File: config.mk
export PLATFORM = ihp-sg13g2
export DESIGN_NAME = differential_deserializer
export DESIGN_NICKNAME = d
export VERILOG_FILES = /design/src/rtl/diff_link_pkg.sv /design/src/rtl/diff_bit_sampler.sv /design/src/rtl/differential_deserializer.sv
export SDC_FILE = /design/constraint.sdc
export NUM_CORES = 1
export LEC_CHECK = 0
export BUFFER_PORTS_ARGS = -buffer_cell sg13g2_buf_2
export CORE_MARGIN = 25
export CORE_UTILIZATION = 55
export CTS_CLUSTER_DIAMETER = 60
export DETAILED_ROUTE_END_ITERATION = 10
export GPL_TIMING_DRIVEN = 0
export PLACE_DENSITY = 0.78
export SLEW_MARGIN = 10
export SYNTH_ARGS = -nofsm -noshare
export SYNTH_HDL_FRONTEND = slang
export SYNTH_SLANG_ARGS = --single-unit
File: constraint.sdc
create_clock -name clock -period 1.8 [get_ports clock]
set_input_delay 0.27 -clock clock [delete_from_list [all_inputs] [get_ports clock]]
set_output_delay 0.27 -clock clock [all_outputs]
set_load 0.02 [all_outputs]
File: src/rtl/diff_link_pkg.sv
// Shared definitions for the differential test link receive path.
//   rx_state_e    : word-alignment state (SEARCH, CONFIRM, LOCKED)
//   DEFAULT_COMMA : alignment pattern, MSB received first
//   ERR_CNT_W     : width of the saturating code-error counter
package diff_link_pkg;

  typedef enum logic [1:0] {
    SEARCH  = 2'd0,
    CONFIRM = 2'd1,
    LOCKED  = 2'd2
  } rx_state_e;

  localparam logic [9:0] DEFAULT_COMMA = 10'b0011111010;
  localparam int         ERR_CNT_W     = 16;

endpackage

File: src/rtl/diff_bit_sampler.sv
// Input flops for the differential pair.
// Ports:
//   clock    : sampling clock, posedge
//   reset    : synchronous, active-high
//   in_p_i   : positive leg
//   in_n_i   : negative leg
//   bit_o    : registered data bit (taken from the positive leg)
//   cerr_o   : registered code error, high when the two legs agree
module diff_bit_sampler (
  input  logic clock,
  input  logic reset,
  input  logic in_p_i,
  input  logic in_n_i,
  output logic bit_o,
  output logic cerr_o
);

  logic bit_q, bit_d;
  logic cerr_q, cerr_d;

  assign bit_d  = in_p_i;
  assign cerr_d = (in_p_i == in_n_i);

  always_ff @(posedge clock) begin
    if (reset) begin
      bit_q  <= 1'b0;
      cerr_q <= 1'b0;
    end else begin
      bit_q  <= bit_d;
      cerr_q <= cerr_d;
    end
  end

  assign bit_o  = bit_q;
  assign cerr_o = cerr_q;

endmodule

File: src/rtl/differential_deserializer.sv
// Receive side of the differential test link. Samples the pair once per
// clock, deserializes into WIDTH-bit words, aligns word boundaries to COMMA,
// and emits words while locked. Code errors (both legs equal) are counted in
// every state.
// Ports:
//   clock, reset : clock (posedge) and synchronous active-high reset
//   in_p, in_n   : differential serial pair
//   clear_error  : clears error_flag and err_count
//   out_data     : last emitted word, MSB = earliest bit, held between pulses
//   out_valid    : one-cycle pulse per emitted word
//   out_comma    : emitted word equals COMMA with no code error
//   locked       : high while in LOCKED
//   error_flag   : sticky code-error indication
//   err_count    : saturating code-error bit count
module differential_deserializer
  import diff_link_pkg::*;
#(
  parameter int               WIDTH       = 10,
  parameter logic [WIDTH-1:0] COMMA       = WIDTH'(DEFAULT_COMMA),
  parameter int               LOCK_COMMAS = 3,
  parameter int               ERR_LIMIT   = 4
) (
  input  logic                 clock,
  input  logic                 reset,
  input  logic                 in_p,
  input  logic                 in_n,
  input  logic                 clear_error,
  output logic [WIDTH-1:0]     out_data,
  output logic                 out_valid,
  output logic                 out_comma,
  output logic                 locked,
  output logic                 error_flag,
  output logic [ERR_CNT_W-1:0] err_count
);

  localparam int             CNT_W    = $clog2(WIDTH);
  localparam logic [CNT_W-1:0] LAST_BIT = CNT_W'(WIDTH - 1);
  localparam logic [3:0]     LOCK_N   = 4'(LOCK_COMMAS);
  localparam logic [3:0]     ERR_N    = 4'(ERR_LIMIT);

  function automatic logic [ERR_CNT_W-1:0] sat_inc(input logic [ERR_CNT_W-1:0] v);
    return (v == {ERR_CNT_W{1'b1}}) ? v : v + 1'b1;
  endfunction

  // ---- sample stage ----
  logic bit_s, cerr_s;

  diff_bit_sampler u_sampler (
    .clock  (clock),
    .reset  (reset),
    .in_p_i (in_p),
    .in_n_i (in_n),
    .bit_o  (bit_s),
    .cerr_o (cerr_s)
  );

  // ---- shift / alignment stage ----
  logic [WIDTH-1:0] sr_q, sr_d;
  logic [WIDTH-1:0] esr_q, esr_d;
  logic [CNT_W-1:0] bit_cnt_q, bit_cnt_d;
  logic [3:0]       hits_q, hits_d;
  logic [3:0]       errw_q, errw_d;
  rx_state_e        state_q, state_d;
  logic             word_rdy_q, word_rdy_d;
  logic             comma_hit, word_comma, wrap;

  // ---- output stage ----
  logic [WIDTH-1:0]     out_data_q, out_data_d;
  logic                 out_valid_q, out_valid_d;
  logic                 out_comma_q, out_comma_d;
  logic                 locked_q, locked_d;
  logic                 error_flag_q, error_flag_d;
  logic [ERR_CNT_W-1:0] err_count_q, err_count_d;

  assign sr_d  = {sr_q[WIDTH-2:0], bit_s};
  assign esr_d = {esr_q[WIDTH-2:0], cerr_s};
  assign wrap  = (bit_cnt_q == LAST_BIT);

  // Alignment decisions look at the word as it will be after this shift.
  assign comma_hit  = (sr_d == COMMA) && (esr_d == '0);
  // Emission happens one cycle after the wrap, when sr_q holds the word.
  assign word_comma = (sr_q == COMMA) && (esr_q == '0);

  always_comb begin
    state_d     = state_q;
    bit_cnt_d   = wrap ? '0 : bit_cnt_q + 1'b1;
    hits_d      = hits_q;
    errw_d      = errw_q;
    // Flag the word only when it completes inside LOCKED, so the comma that
    // finishes confirmation is never emitted.
    word_rdy_d  = (state_q == LOCKED) && wrap;
    out_data_d  = out_data_q;
    out_valid_d = 1'b0;
    out_comma_d = out_comma_q;

    case (state_q)
      SEARCH: begin
        if (comma_hit) begin
          state_d   = CONFIRM;
          bit_cnt_d = '0;
          hits_d    = 4'd1;
        end
      end
      CONFIRM: begin
        if (wrap) begin
          if (comma_hit) begin
            if (hits_q + 4'd1 == LOCK_N) begin
              state_d = LOCKED;
              hits_d  = 4'd0;
            end else begin
              hits_d  = hits_q + 4'd1;
            end
          end else begin
            state_d = SEARCH;
            hits_d  = 4'd0;
          end
        end
      end
      LOCKED: begin
        if (word_rdy_q) begin
          out_data_d  = sr_q;
          out_valid_d = 1'b1;
          out_comma_d = word_comma;
          if (esr_q != '0) begin
            if (errw_q + 4'd1 == ERR_N) begin
              state_d = SEARCH;
              errw_d  = 4'd0;
            end else begin
              errw_d  = errw_q + 4'd1;
            end
          end else begin
            errw_d = 4'd0;
          end
        end
      end
      default: begin
        state_d = SEARCH;
        hits_d  = 4'd0;
        errw_d  = 4'd0;
      end
    endcase

    locked_d = (state_d == LOCKED);

    // A clear coincident with a fresh error leaves exactly that one error.
    if (clear_error) begin
      error_flag_d = cerr_s;
      err_count_d  = ERR_CNT_W'(cerr_s);
    end else if (cerr_s) begin
      error_flag_d = 1'b1;
      err_count_d  = sat_inc(err_count_q);
    end else begin
      error_flag_d = error_flag_q;
      err_count_d  = err_count_q;
    end
  end

  always_ff @(posedge clock) begin
    if (reset) begin
      sr_q         <= '0;
      esr_q        <= '0;
      bit_cnt_q    <= '0;
      hits_q       <= 4'd0;
      errw_q       <= 4'd0;
      state_q      <= SEARCH;
      word_rdy_q   <= 1'b0;
      out_data_q   <= '0;
      out_valid_q  <= 1'b0;
      out_comma_q  <= 1'b0;
      locked_q     <= 1'b0;
      error_flag_q <= 1'b0;
      err_count_q  <= '0;
    end else begin
      sr_q         <= sr_d;
      esr_q        <= esr_d;
      bit_cnt_q    <= bit_cnt_d;
      hits_q       <= hits_d;
      errw_q       <= errw_d;
      state_q      <= state_d;
      word_rdy_q   <= word_rdy_d;
      out_data_q   <= out_data_d;
      out_valid_q  <= out_valid_d;
      out_comma_q  <= out_comma_d;
      locked_q     <= locked_d;
      error_flag_q <= error_flag_d;
      err_count_q  <= err_count_d;
    end
  end

  assign out_data   = out_data_q;
  assign out_valid  = out_valid_q;
  assign out_comma  = out_comma_q;
  assign locked     = locked_q;
  assign error_flag = error_flag_q;
  assign err_count  = err_count_q;

endmodule

==> results of run 1 <==
## cell families after synthesis
logic type | after synthesis
mux | 2
buf+inv | 26
xor+xnor | 10
simple gates | 156
compound gates | 52
other cells | 1
flops | 66
## stage by stage
step / hold WS [ps] / cells
after global placement: 258.9 / 411
after floorplan: 254.7 / 378
after CTS: 94.63 / 452
after detailed placement: 265.3 / 421
after global routing: 85.70 / 452
final: 110.4 / 452
## registers in the layout, indices dropped and copies added, names as in the netlist, 2 cells and up
signal / flops
esr_q: 10
bit_cnt_q: 4
state_q: 2
out_data: 10
sr_q: 10
errw_q: 4
err_count: 16
hits_q: 4
## layer usage
metal	vias to the layer above	GRT usage	part of all wire
Metal1	1339	-	-
Metal2	1030	0.1605	0.56
Metal4	0	0	0.022
Metal3	49	0.09747	0.42
Metal5	-	0	0
## worst max path at each step
stage	startpoint	slack, ps	cells after the start	endpoint
floorplan	err_count[1]	540	5	err_count[14]
global placement	sr_q[3]	360	6	hits_q[2]
detailed placement	sr_q[3]	320	6	hits_q[2]
CTS	sr_q[3]	310	6	hits_q[2]
global route	sr_q[3]	160	6	hits_q[2]
finish	sr_q[3]	310	6	hits_q[2]
## power groups by stage
stage | Combinational, mW | Clock, mW | Sequential [mW]
final | 0.0843 | 1.11 | 2.02
after global routing | 0.0967 | 1.21 | 2.02
after CTS | 0.0820 | 1.14 | 2.02
after detailed placement | 0.0819 | 0 | 2.04
after global placement | 0.0758 | 0 | 2.04
after floorplan | 0.0576 | 0 | 2.04
## area by class of cell
class | count | area share
inverter | 15 | 0.01195
clock inverter | 14 | 0.01116
buffer | 11 | 0.01275
tie | 66 | 0.07012
timing repair buffer | 43 | 0.05445
sequential | 66 | 0.4733
clock buffer | 17 | 0.05737
multi-input combinational | 220 | 0.3089
## layout by cell type, fill, tap and decap left out
master    instances
xor2_1            9
buf_8            16
a221oi_1          3
nand4_1          14
a22oi_1           8
nor2b_1          26
a21o_1            6
nor4_2            3
and3_1            1
dfrbpq_1         66
tiehi            66
inv_1            29
or4_1             3
nand2b_1          1
nor4_1            4
a21oi_1          24
buf_4             2
mux2_1            2
or2_1             4
nor2_1           32
and2_1            7
nor3_1           13
nand3_1           8
nand2_1          36
buf_1            20
buf_2            33
o21ai_1          11
xnor2_1           1
and4_1            4
==> results.yml, run 1 <==
worst_hold_path:
  holdPathStages: 2
  worstHoldStart: "in_p"
  hold_path_class: "input pin to flop"
  min_to: "u_sampler.bit_o"
clock_tree:
  htreeDepth: 4
  cts-root-buf: "buf_4"
  clkTransAtPathRegs_ps: 30
  cts_setup_buffers: 0
  numCtsBuffers: 17
  cts_hold_buf: 0
  ctsResizeCount: 0
  cts.sinks: 66
  clock_latency_ps: 330
  cts_tree: "done"
  clk_path_buf_depth: 2
route:
  num_vias: 2418
  metal4_length_um: 208
  via_per_inst: 5.350
  routedWlPerCell_um: 20.82
  routed_wl_um: 9410
  route.antenna.remaining_nets: 0
  wl_metal3_um: 3968
  drtIter0Drc: 126
  remaining_drc_errors: 0
  drtPass1Iterations: 4
  metal2_length_um: 5232
setup_path:
  r2r_cells: 6
  cp_cell_sequence: "nor2b_1, nand4_1, nor4_2, a21o_1, buf_4, a221oi_1"
  slowest_stage: "nor4_2"
  r2r_slack_ps: 310
  cp-end-kind: "flop"
  required_ps: 1990
  worstPathBufferInverterCount: 1
  cp_top_family: "simple AND/OR/NAND/NOR gates"
  cp-start-kind: "flop"
  worstReg2RegEnd: "hits_q[2]"
  slowest_delay_ps: 410
  critPathKind: "flop to flop"
  cp_data_arrival_time_ps: 1680
  crit_fanout: 7
  rr_startpoint: "sr_q[3]"
floorplan:
  die-area_um2: 22550
  core.rowCount: 26
  fp.dieH_um: 150.2
  ios: 35
  die_x_um: 150.2
  num_tap_cells: 0
  fp.coreArea_um2: 9765
  start_util: 0.5652
global_route:
  grt_pass1_wl_um: 15600
  grt_pass1_vias: 2530
  grt_max_degree: 17
  grtUsageTotal: 0.06270
  antenna_found_initial: 0
  overflow: 0
synthesis:
  yosys.area.top_type: "dfrbpq_1"
  synth_comb_area_leader: "simple AND/OR/NAND/NOR gates"
  ys_seq_elements: 66
  synthMuxAreaShare: 0.006575
  synth_area_um2: 5519
  synth_top_area_frac: 0.5858
  post-synth-top-count-cell: "dfrbpq_1"
  yosys_warnings: 1
  yosys.area_share.simple: 0.2545
  yosysSeqAreaShare: 0.5858
  avgSynthCellArea_um2: 17.63
  synthTopCellsByCount: "66 x dfrbpq_1, 36 x nand2_1, 32 x nor2_1"
  synth-main-ff-cell: "dfrbpq_1"
  synth_area_leaders: "dfrbpq_1 59%, nand2_1 4.7%, nor2b_1 4.3%"
  synth_compound_area_frac: 0.09495
  synth_cells: 313
  synthXorXnorAreaFrac: 0.02630
  yosysUniqueCellTypes: 27
final_layout:
  area_growth_pct: 23.77
  antenna_cells: 0
  fillCellCount: 488
  multi_input_area_um2: 2110
  post_route_cells_drive_above_1_share: 0.1195
  postLayoutCoreUtil: 0.6996
  finalNetCount: 445
  area.sequential_um2: 3233
  fin_area_um2: 6831
power:
  power_leakage_nw: 210.8
  powerDensity_nw_per_um2: 471.3
  swShare: 0.1525
  seqPwrFrac: 0.628
  p_comb_frac: 0.026
  switchingPower_mw: 0.4911
  power.internal_mw: 2.728
  finalPower_mw: 3.219
  ir_worst_vdd_uv: 5125
  pwr-share-clk: 0.346
placed_design:
  gp_congestion: 0.5021
  place_worst_setup_slack_ps: 324.6
  dpl-instance-area_um2: 6363
  io_buffers: 33
  place_hpwl_um: 7335
timing:
  fanout_violations: 1
  fin_skew_ps: 5.063
  setup_viol: 0
  slew_headroom: 0.8486
  max_freq_mhz: 671.1
  setup_slack_ps: 309.9
  finalCritPeriodShare: 0.8278
  tns_ps: 0
  tightest_slew_ps: 379.6
  slew_viol_final: 0
  rsz0062_at_grt: "false"
  hold_violations: 0
  finalCriticalPeriod_ps: 1490
run_status:
  violations: "max-fanout violations"
  status: "finished with violations"
job:
  cap_violations: 0
Note: power is estimated with default switching activity, not from simulation.
==> run 2, diff against run 1 <==
clock period = 1.4 ns   (was 1.8 ns; I/O delays follow)
==> run 2 against run 1 <==
Net effect:
- the flow still finishes with violations (max-fanout violations)
- hold slack got worse by 65 ps
- clock power increased by 29%
- design area increased by 2.1%
- worst setup slack got worse by 190 ps
- largest cell class unchanged
- cell count increased by 3.1%
- highest routed layer unchanged
- sequential share of layout area decreased by 0.96 points
- clock skew increased by 2.4 ps
- first-iteration DRC count increased by 17%
- core utilization increased by 1.4 points
- non-clock buffer count increased by 14
- combinational power increased by 32%
- critical endpoint is now hits_q[3]
- clock-buffer cell count unchanged
==> results.yml, run 2 (synthesis results as in run 1) <==
placed_design:
  gp_congestion: 0.5021
  io_buffers: 33
  place_hpwl_um: 7335
  place_worst_setup_slack_ps: -75.44
floorplan:
  fp.dieH_um: 150.2
  num_tap_cells: 0
  core.rowCount: 26
  start_util: 0.5652
  die_x_um: 150.2
  ios: 35
  fp.coreArea_um2: 9765
  die-area_um2: 22550
final_layout:
  antenna_cells: 0
  post_route_cells_drive_above_1_share: 0.1309
  multi_input_area_um2: 2132
  finalNetCount: 459
  fillCellCount: 471
  final_cell_mix: "66 x dfrbpq_1, 66 x tiehi, 36 x nand2_1, 35 x buf_2, 32 x nor2_1"
  area.sequential_um2: 3233
  largest_reg_flops: 16
  postLayoutCoreUtil: 0.7140
  area_growth_pct: 26.33
setup_path:
  cpMostUsedCell: "nor4_2"
  cp_data_arrival_time_ps: 1470
  cp-end-kind: "flop"
  cp_top_family: "simple AND/OR/NAND/NOR gates"
  slowest_stage: "nand3_1"
  crit_fanout: 5
  cp-start-kind: "flop"
  slowest_delay_ps: 200
  critPathKind: "flop to flop"
  cp_cell_sequence: "nor4_2, nand3_1, nor4_2, buf_2, buf_1, a22oi_1, a221oi_1"
  required_ps: 1590
  worstPathBufferInverterCount: 2
timing:
  setup_viol: 0
  fin_skew_ps: 7.427
  finalCritPeriodShare: 0.9134
  max_freq_mhz: 782.0
  slew_viol_final: 0
  hold_violations: 0
  fanout_violations: 1
  finalCriticalPeriod_ps: 1279
  tightest_slew_ps: 301.4
  slew_headroom: 0.8798
  setup_slack_ps: 121.3
job:
  cap_violations: 0
clock_tree:
  cts.sinks: 66
  cts_hold_buf: 0
  cts_tree: "done"
  clock_latency_ps: 340
  clk_path_buf_depth: 2
  clkTransAtPathRegs_ps: 30
  numCtsBuffers: 17
  htreeDepth: 4
  cts-root-buf: "buf_4"
route:
  top_layer_used: "Metal4"
  metal2_length_um: 5326
  drtPass1Iterations: 4
  via_per_inst: 5.330
  routed_wl_um: 9651
  route.antenna.remaining_nets: 0
  num_vias: 2484
  remaining_drc_errors: 0
  routedWlPerCell_um: 20.71
  wl_metal3_um: 4039
  metal4_length_um: 285
  drtIter0Drc: 148
power:
  seqPwrFrac: 0.627
  finalPower_mw: 4.144
  p_comb_frac: 0.027
  pwr-share-clk: 0.346
  power.internal_mw: 3.509
  switchingPower_mw: 0.6346
  power_leakage_nw: 205.7
  powerDensity_nw_per_um2: 594.3
  swShare: 0.1531
  ir_worst_vdd_uv: 8628
global_route:
  overflow: 0
  antenna_found_initial: 0
  grtUsageTotal: 0.06325
  grt_max_degree: 17
  grt_pass1_vias: 2545
  grt_pass1_wl_um: 15720
worst_hold_path:
  hold_path_class: "input pin to flop"
run_status:
  violations: "max-fanout violations"
  status: "finished with violations"
[run 2: path summary, 6_finish.rpt]
check | from | to | slack [ps] | cells past startpoint
setup / recovery | esr_q[8] | hits_q[3] | 120 | 7
hold / removal | in_p | u_sampler.bit_o | 50 | 2
setup reg to reg | esr_q[8] | hits_q[3] | 120 | 7
hold reg to reg | esr_q[3] | esr_q[4] | 280 | 1
[run 2: worst register-to-register path, stage delays in order, from the launching register on]
cell      delay [ps]
dfrbpq_1         190
nor4_2           170
nand3_1          200
nor4_2           170
buf_2            130
buf_1             90
a22oi_1           60
a221oi_1         130
[run 2: power groups by stage]
stage / Sequential, mW / Combinational (mW) / Clock (mW)
detailed placement: 2.62 / 0.105 / 0
global route: 2.60 / 0.127 / 1.56
global placement: 2.62 / 0.0974 / 0
finish: 2.60 / 0.111 / 1.43
CTS: 2.60 / 0.105 / 1.46
floorplan: 2.62 / 0.0740 / 0
[run 2: cell type report]
| class | count | area share |
|---|---|---|
| Inverter | 15 | 0.01171 |
| Buffer | 11 | 0.01249 |
| Sequential cell | 66 | 0.4637 |
| Tie cell | 66 | 0.06870 |
| Clock buffer | 17 | 0.05621 |
| Multi-Input combinational cell | 220 | 0.3058 |
| Timing Repair Buffer | 57 | 0.07052 |
| Clock inverter | 14 | 0.01093 |
[run 2: stage by stage]
stage | cell area [um2] | setup TNS, ps | cells | hold WS [ps]
after floorplan | 5991 | 0 | 378 | 254.7
after global placement | 6291 | -107.9 | 411 | 258.9
after detailed placement | 6363 | -383.6 | 421 | 265.3
after CTS | 6862 | 0 | 456 | 34.63
after global routing | 6973 | -1.447 | 466 | 25.20
final | 6973 | 0 | 466 | 45.73
[run 2: per-layer routing]
| metal | track usage | vias to the layer above |
|---|---|---|
| Metal1 | - | 1367 |
| Metal4 | 0 | 0 |
| Metal2 | 0.1639 | 1066 |
| Metal3 | 0.09684 | 51 |
| Metal5 | 0 | - |
[run 2: repair_timing]
action / CTS / global route
pin swaps: 1 / 5
endpoints found under the hold margin: 0 / 0
endpoints found under the setup margin: 7 / 21
setup buffers: 4 / 10
gates resized for setup: 0 / 3
==> run 3, diff against run 2 <==
--- a/config.mk
+++ b/config.mk
@@ -16,3 +16,4 @@
 export SYNTH_ARGS = -nofsm -noshare
 export SYNTH_HDL_FRONTEND = slang
+export SYNTH_HIERARCHICAL = 1
 export SYNTH_SLANG_ARGS = --single-unit
==> constraint.sdc (replaced) <==
create_clock -name clock -period 1.4 [get_ports clock]
set_input_delay 0.14 -clock clock [delete_from_list [all_inputs] [get_ports clock]]
set_output_delay 0.14 -clock clock [all_outputs]
set_load 0.02 [all_outputs]
==> run 3 against run 2 <==
Net effect:
- the run still ends with max-fanout violations unresolved
- routed wire length is 9.4% lower
- sequential share of layout area increased by 0.92 points
- fmax fell by 0.25%
- first-iteration DRC count rose by 17%
- cell count shrank 2.8%
- via count down 2.6%
- non-clock buffer count shrank 11
- die area decreased by 0.54%
==> results.yml, run 3 <==
floorplan:
  core.rowCount: 26
  die_x_um: 149.8
  fp.coreArea_um2: 9718
  num_tap_cells: 0
  die-area_um2: 22430
  ios: 35
  start_util: 0.5633
  fp.dieH_um: 149.8
setup_path:
  cp-start-kind: "flop"
  crit_fanout: 5
  cpMostUsedCell: "nand4_1"
  r2r_slack_ps: 120
  cp_cell_sequence: "nand4_1, nor3_1, nand4_1, xor2_1, nor2_1"
  worstReg2RegEnd: "err_count[11]"
  cp_data_arrival_time_ps: 1490
  r2r_cells: 5
  critPathKind: "flop to flop"
  slowest_delay_ps: 310
  cp-end-kind: "flop"
  rr_startpoint: "err_count[2]"
  slowest_stage: "nor3_1"
  required_ps: 1610
synthesis:
  yosys.area.top_type: "dfrbpq_1"
  post-synth-top-count-cell: "dfrbpq_1"
  yosys_warnings: 4
  ys_seq_elements: 66
  synth-main-ff-cell: "dfrbpq_1"
  synth_area_um2: 5474
  synth_top_area_frac: 0.5907
  synthTopCellsByCount: "66 x dfrbpq_1, 38 x nand2_1, 30 x nor2_1"
  yosysSeqAreaShare: 0.5907
  avgSynthCellArea_um2: 17.60
  synth_area_leaders: "dfrbpq_1 59%, nand2_1 5.0%, nor2b_1 4.6%"
  synth_cells: 311
  yosysUniqueCellTypes: 30
placed_design:
  dp.cells: 417
  dpl-instance-area_um2: 6305
  place_hpwl_um: 6809
  gp_congestion: 0.5343
  io_buffers: 34
power:
  powerDensity_nw_per_um2: 600.4
  power_leakage_nw: 210.6
  finalPower_mw: 4.105
  ir_worst_vdd_uv: 3972
route:
  remaining_drc_errors: 0
  route.antenna.remaining_nets: 0
  metal4_length_um: 119
  top_layer_used: "Metal4"
  metal2_length_um: 4796
  wl_metal3_um: 3828
  drtPass1Iterations: 5
  num_vias: 2419
  drtIter0Drc: 173
  routed_wl_um: 8744
  routedWlPerCell_um: 19.30
  via_per_inst: 5.340
clock_tree:
  cts_tree: "done"
  numCtsBuffers: 17
  clkTransAtPathRegs_ps: 30
  htreeDepth: 4
  cts.sinks: 66
  clk_path_buf_depth: 2
  clock_latency_ps: 330
  cts-root-buf: "buf_4"
global_route:
  overflow: 0
  grt_pass1_wl_um: 14480
  grt_pass1_vias: 2439
  grt_max_degree: 17
  antenna_found_initial: 0
  grtUsageTotal: 0.05896
final_layout:
  post_route_cells_drive_above_1_share: 0.1236
  area_growth_pct: 24.89
  fillCellCount: 465
  largest_reg_flops: 16
  fin_area_um2: 6837
  antenna_cells: 0
  finalNetCount: 446
  final_cell_mix: "66 x dfrbpq_1, 66 x tiehi, 38 x nand2_1, 35 x buf_2, 30 x nor2_1"
  final_cells: 453
  postLayoutCoreUtil: 0.7035
timing:
  slew_headroom: 0.8741
  hold_violations: 0
  rsz0062_at_grt: "true"
  finalCritPeriodShare: 0.9156
  setup_viol: 0
  fin_skew_ps: 3.190
  slew_viol_final: 0
  fanout_violations: 1
  finalCriticalPeriod_ps: 1282
  tightest_slew_ps: 315.8
  max_freq_mhz: 780.1
worst_hold_path:
  min_to: "err_count[0]"
  worstHoldStart: "clear_error"
  holdPathStages: 3
  hold_path_class: "input pin to flop"
run_status:
  violations: "max-fanout violations"
  status: "finished with violations"
job:
  cap_violations: 0
run 3: cell types whose count changed after synthesis, moves of 3 or more:
cell     delta
a21o_1      -5
a21oi_1     +3
and3_1      +4
nand4_1     -4
xor2_1      -4
run 3: report_power, final:
group          switching, mW  internal [mW]  total [mW]
registers             0.0138           2.58        2.59
logic                 0.0643         0.0352      0.0995
clock network          0.526          0.890        1.42
run 3: per-layer routing:
layer	global-route usage	vias to the layer above
Metal5	0	-
Metal4	0	0
Metal2	0.1511	1067
Metal1	-	1326
Metal3	0.09171	26
run 3: timing repair:
item,in CTS,in global routing
hold endpoints to repair,2,0
hold buffers,3,0
endpoints found under the setup margin,0,4
setup buffers,0,2
gates resized for setup,0,0
run 3: cell type report:
type / count / area [um2] / share of cell area
repair buffers: 47 / 430.0 / 0.06290
inverters: 14 / 76.20 / 0.01115
tie cells: 66 / 479.0 / 0.07006
plain buffers: 10 / 81.65 / 0.01194
flip-flops and latches: 66 / 3233 / 0.4729
clock inverters: 14 / 76.20 / 0.01115
clock buffers: 17 / 391.9 / 0.05732
multi-input cells: 219 / 2068 / 0.3025
run 3: kinds of logic (layout without fill, tap and decap cells):
group	after synthesis	count (layout)	share of synthesized area
and+or+nand+nor	160	160	0.2648
DFF	66	66	0.5907
AOI/OAI and AO/OA	49	49	0.08514
buffers and inverters	24	102	0.02884
xor gates and xnor gates	8	8	0.02121
other	2	66	0.002652
muxes	2	2	0.006629
run 3: how the worst max path moves through the flow:
stage            startpoint            end  cells past startpoint
2_1_floorplan  err_count[2]  err_count[14]                      5
3_5_place_dp   err_count[2]  err_count[14]                      5
5_1_grt        err_count[1]  err_count[11]                      5
4_1_cts        err_count[2]  err_count[14]                      5
6_report       err_count[2]  err_count[11]                      5
3_3_place_gp   err_count[1]  err_count[14]                      5
run 3: per-stage QoR:
step | setup slack [ps] | hold WS [ps] | TNS [ps]
after detailed placement | 95.88 | 264.6 | 0
after floorplan | 193.3 | 192.8 | 0
after global routing | -13.05 | 35.19 | -15.76
after global placement | 106.5 | 258.5 | 0
after CTS | 79.36 | 30.03 | 0
final | 118.1 | 37.33 | 0
run 3: critical path: cells and delay by family (launching register included):
| kind | cells | cell delay [ps] |
|---|---|---|
| flip-flops | 1 | 230 |
| AND/OR/NAND/NOR | 4 | 800 |
| XOR/XNOR | 1 | 130 |
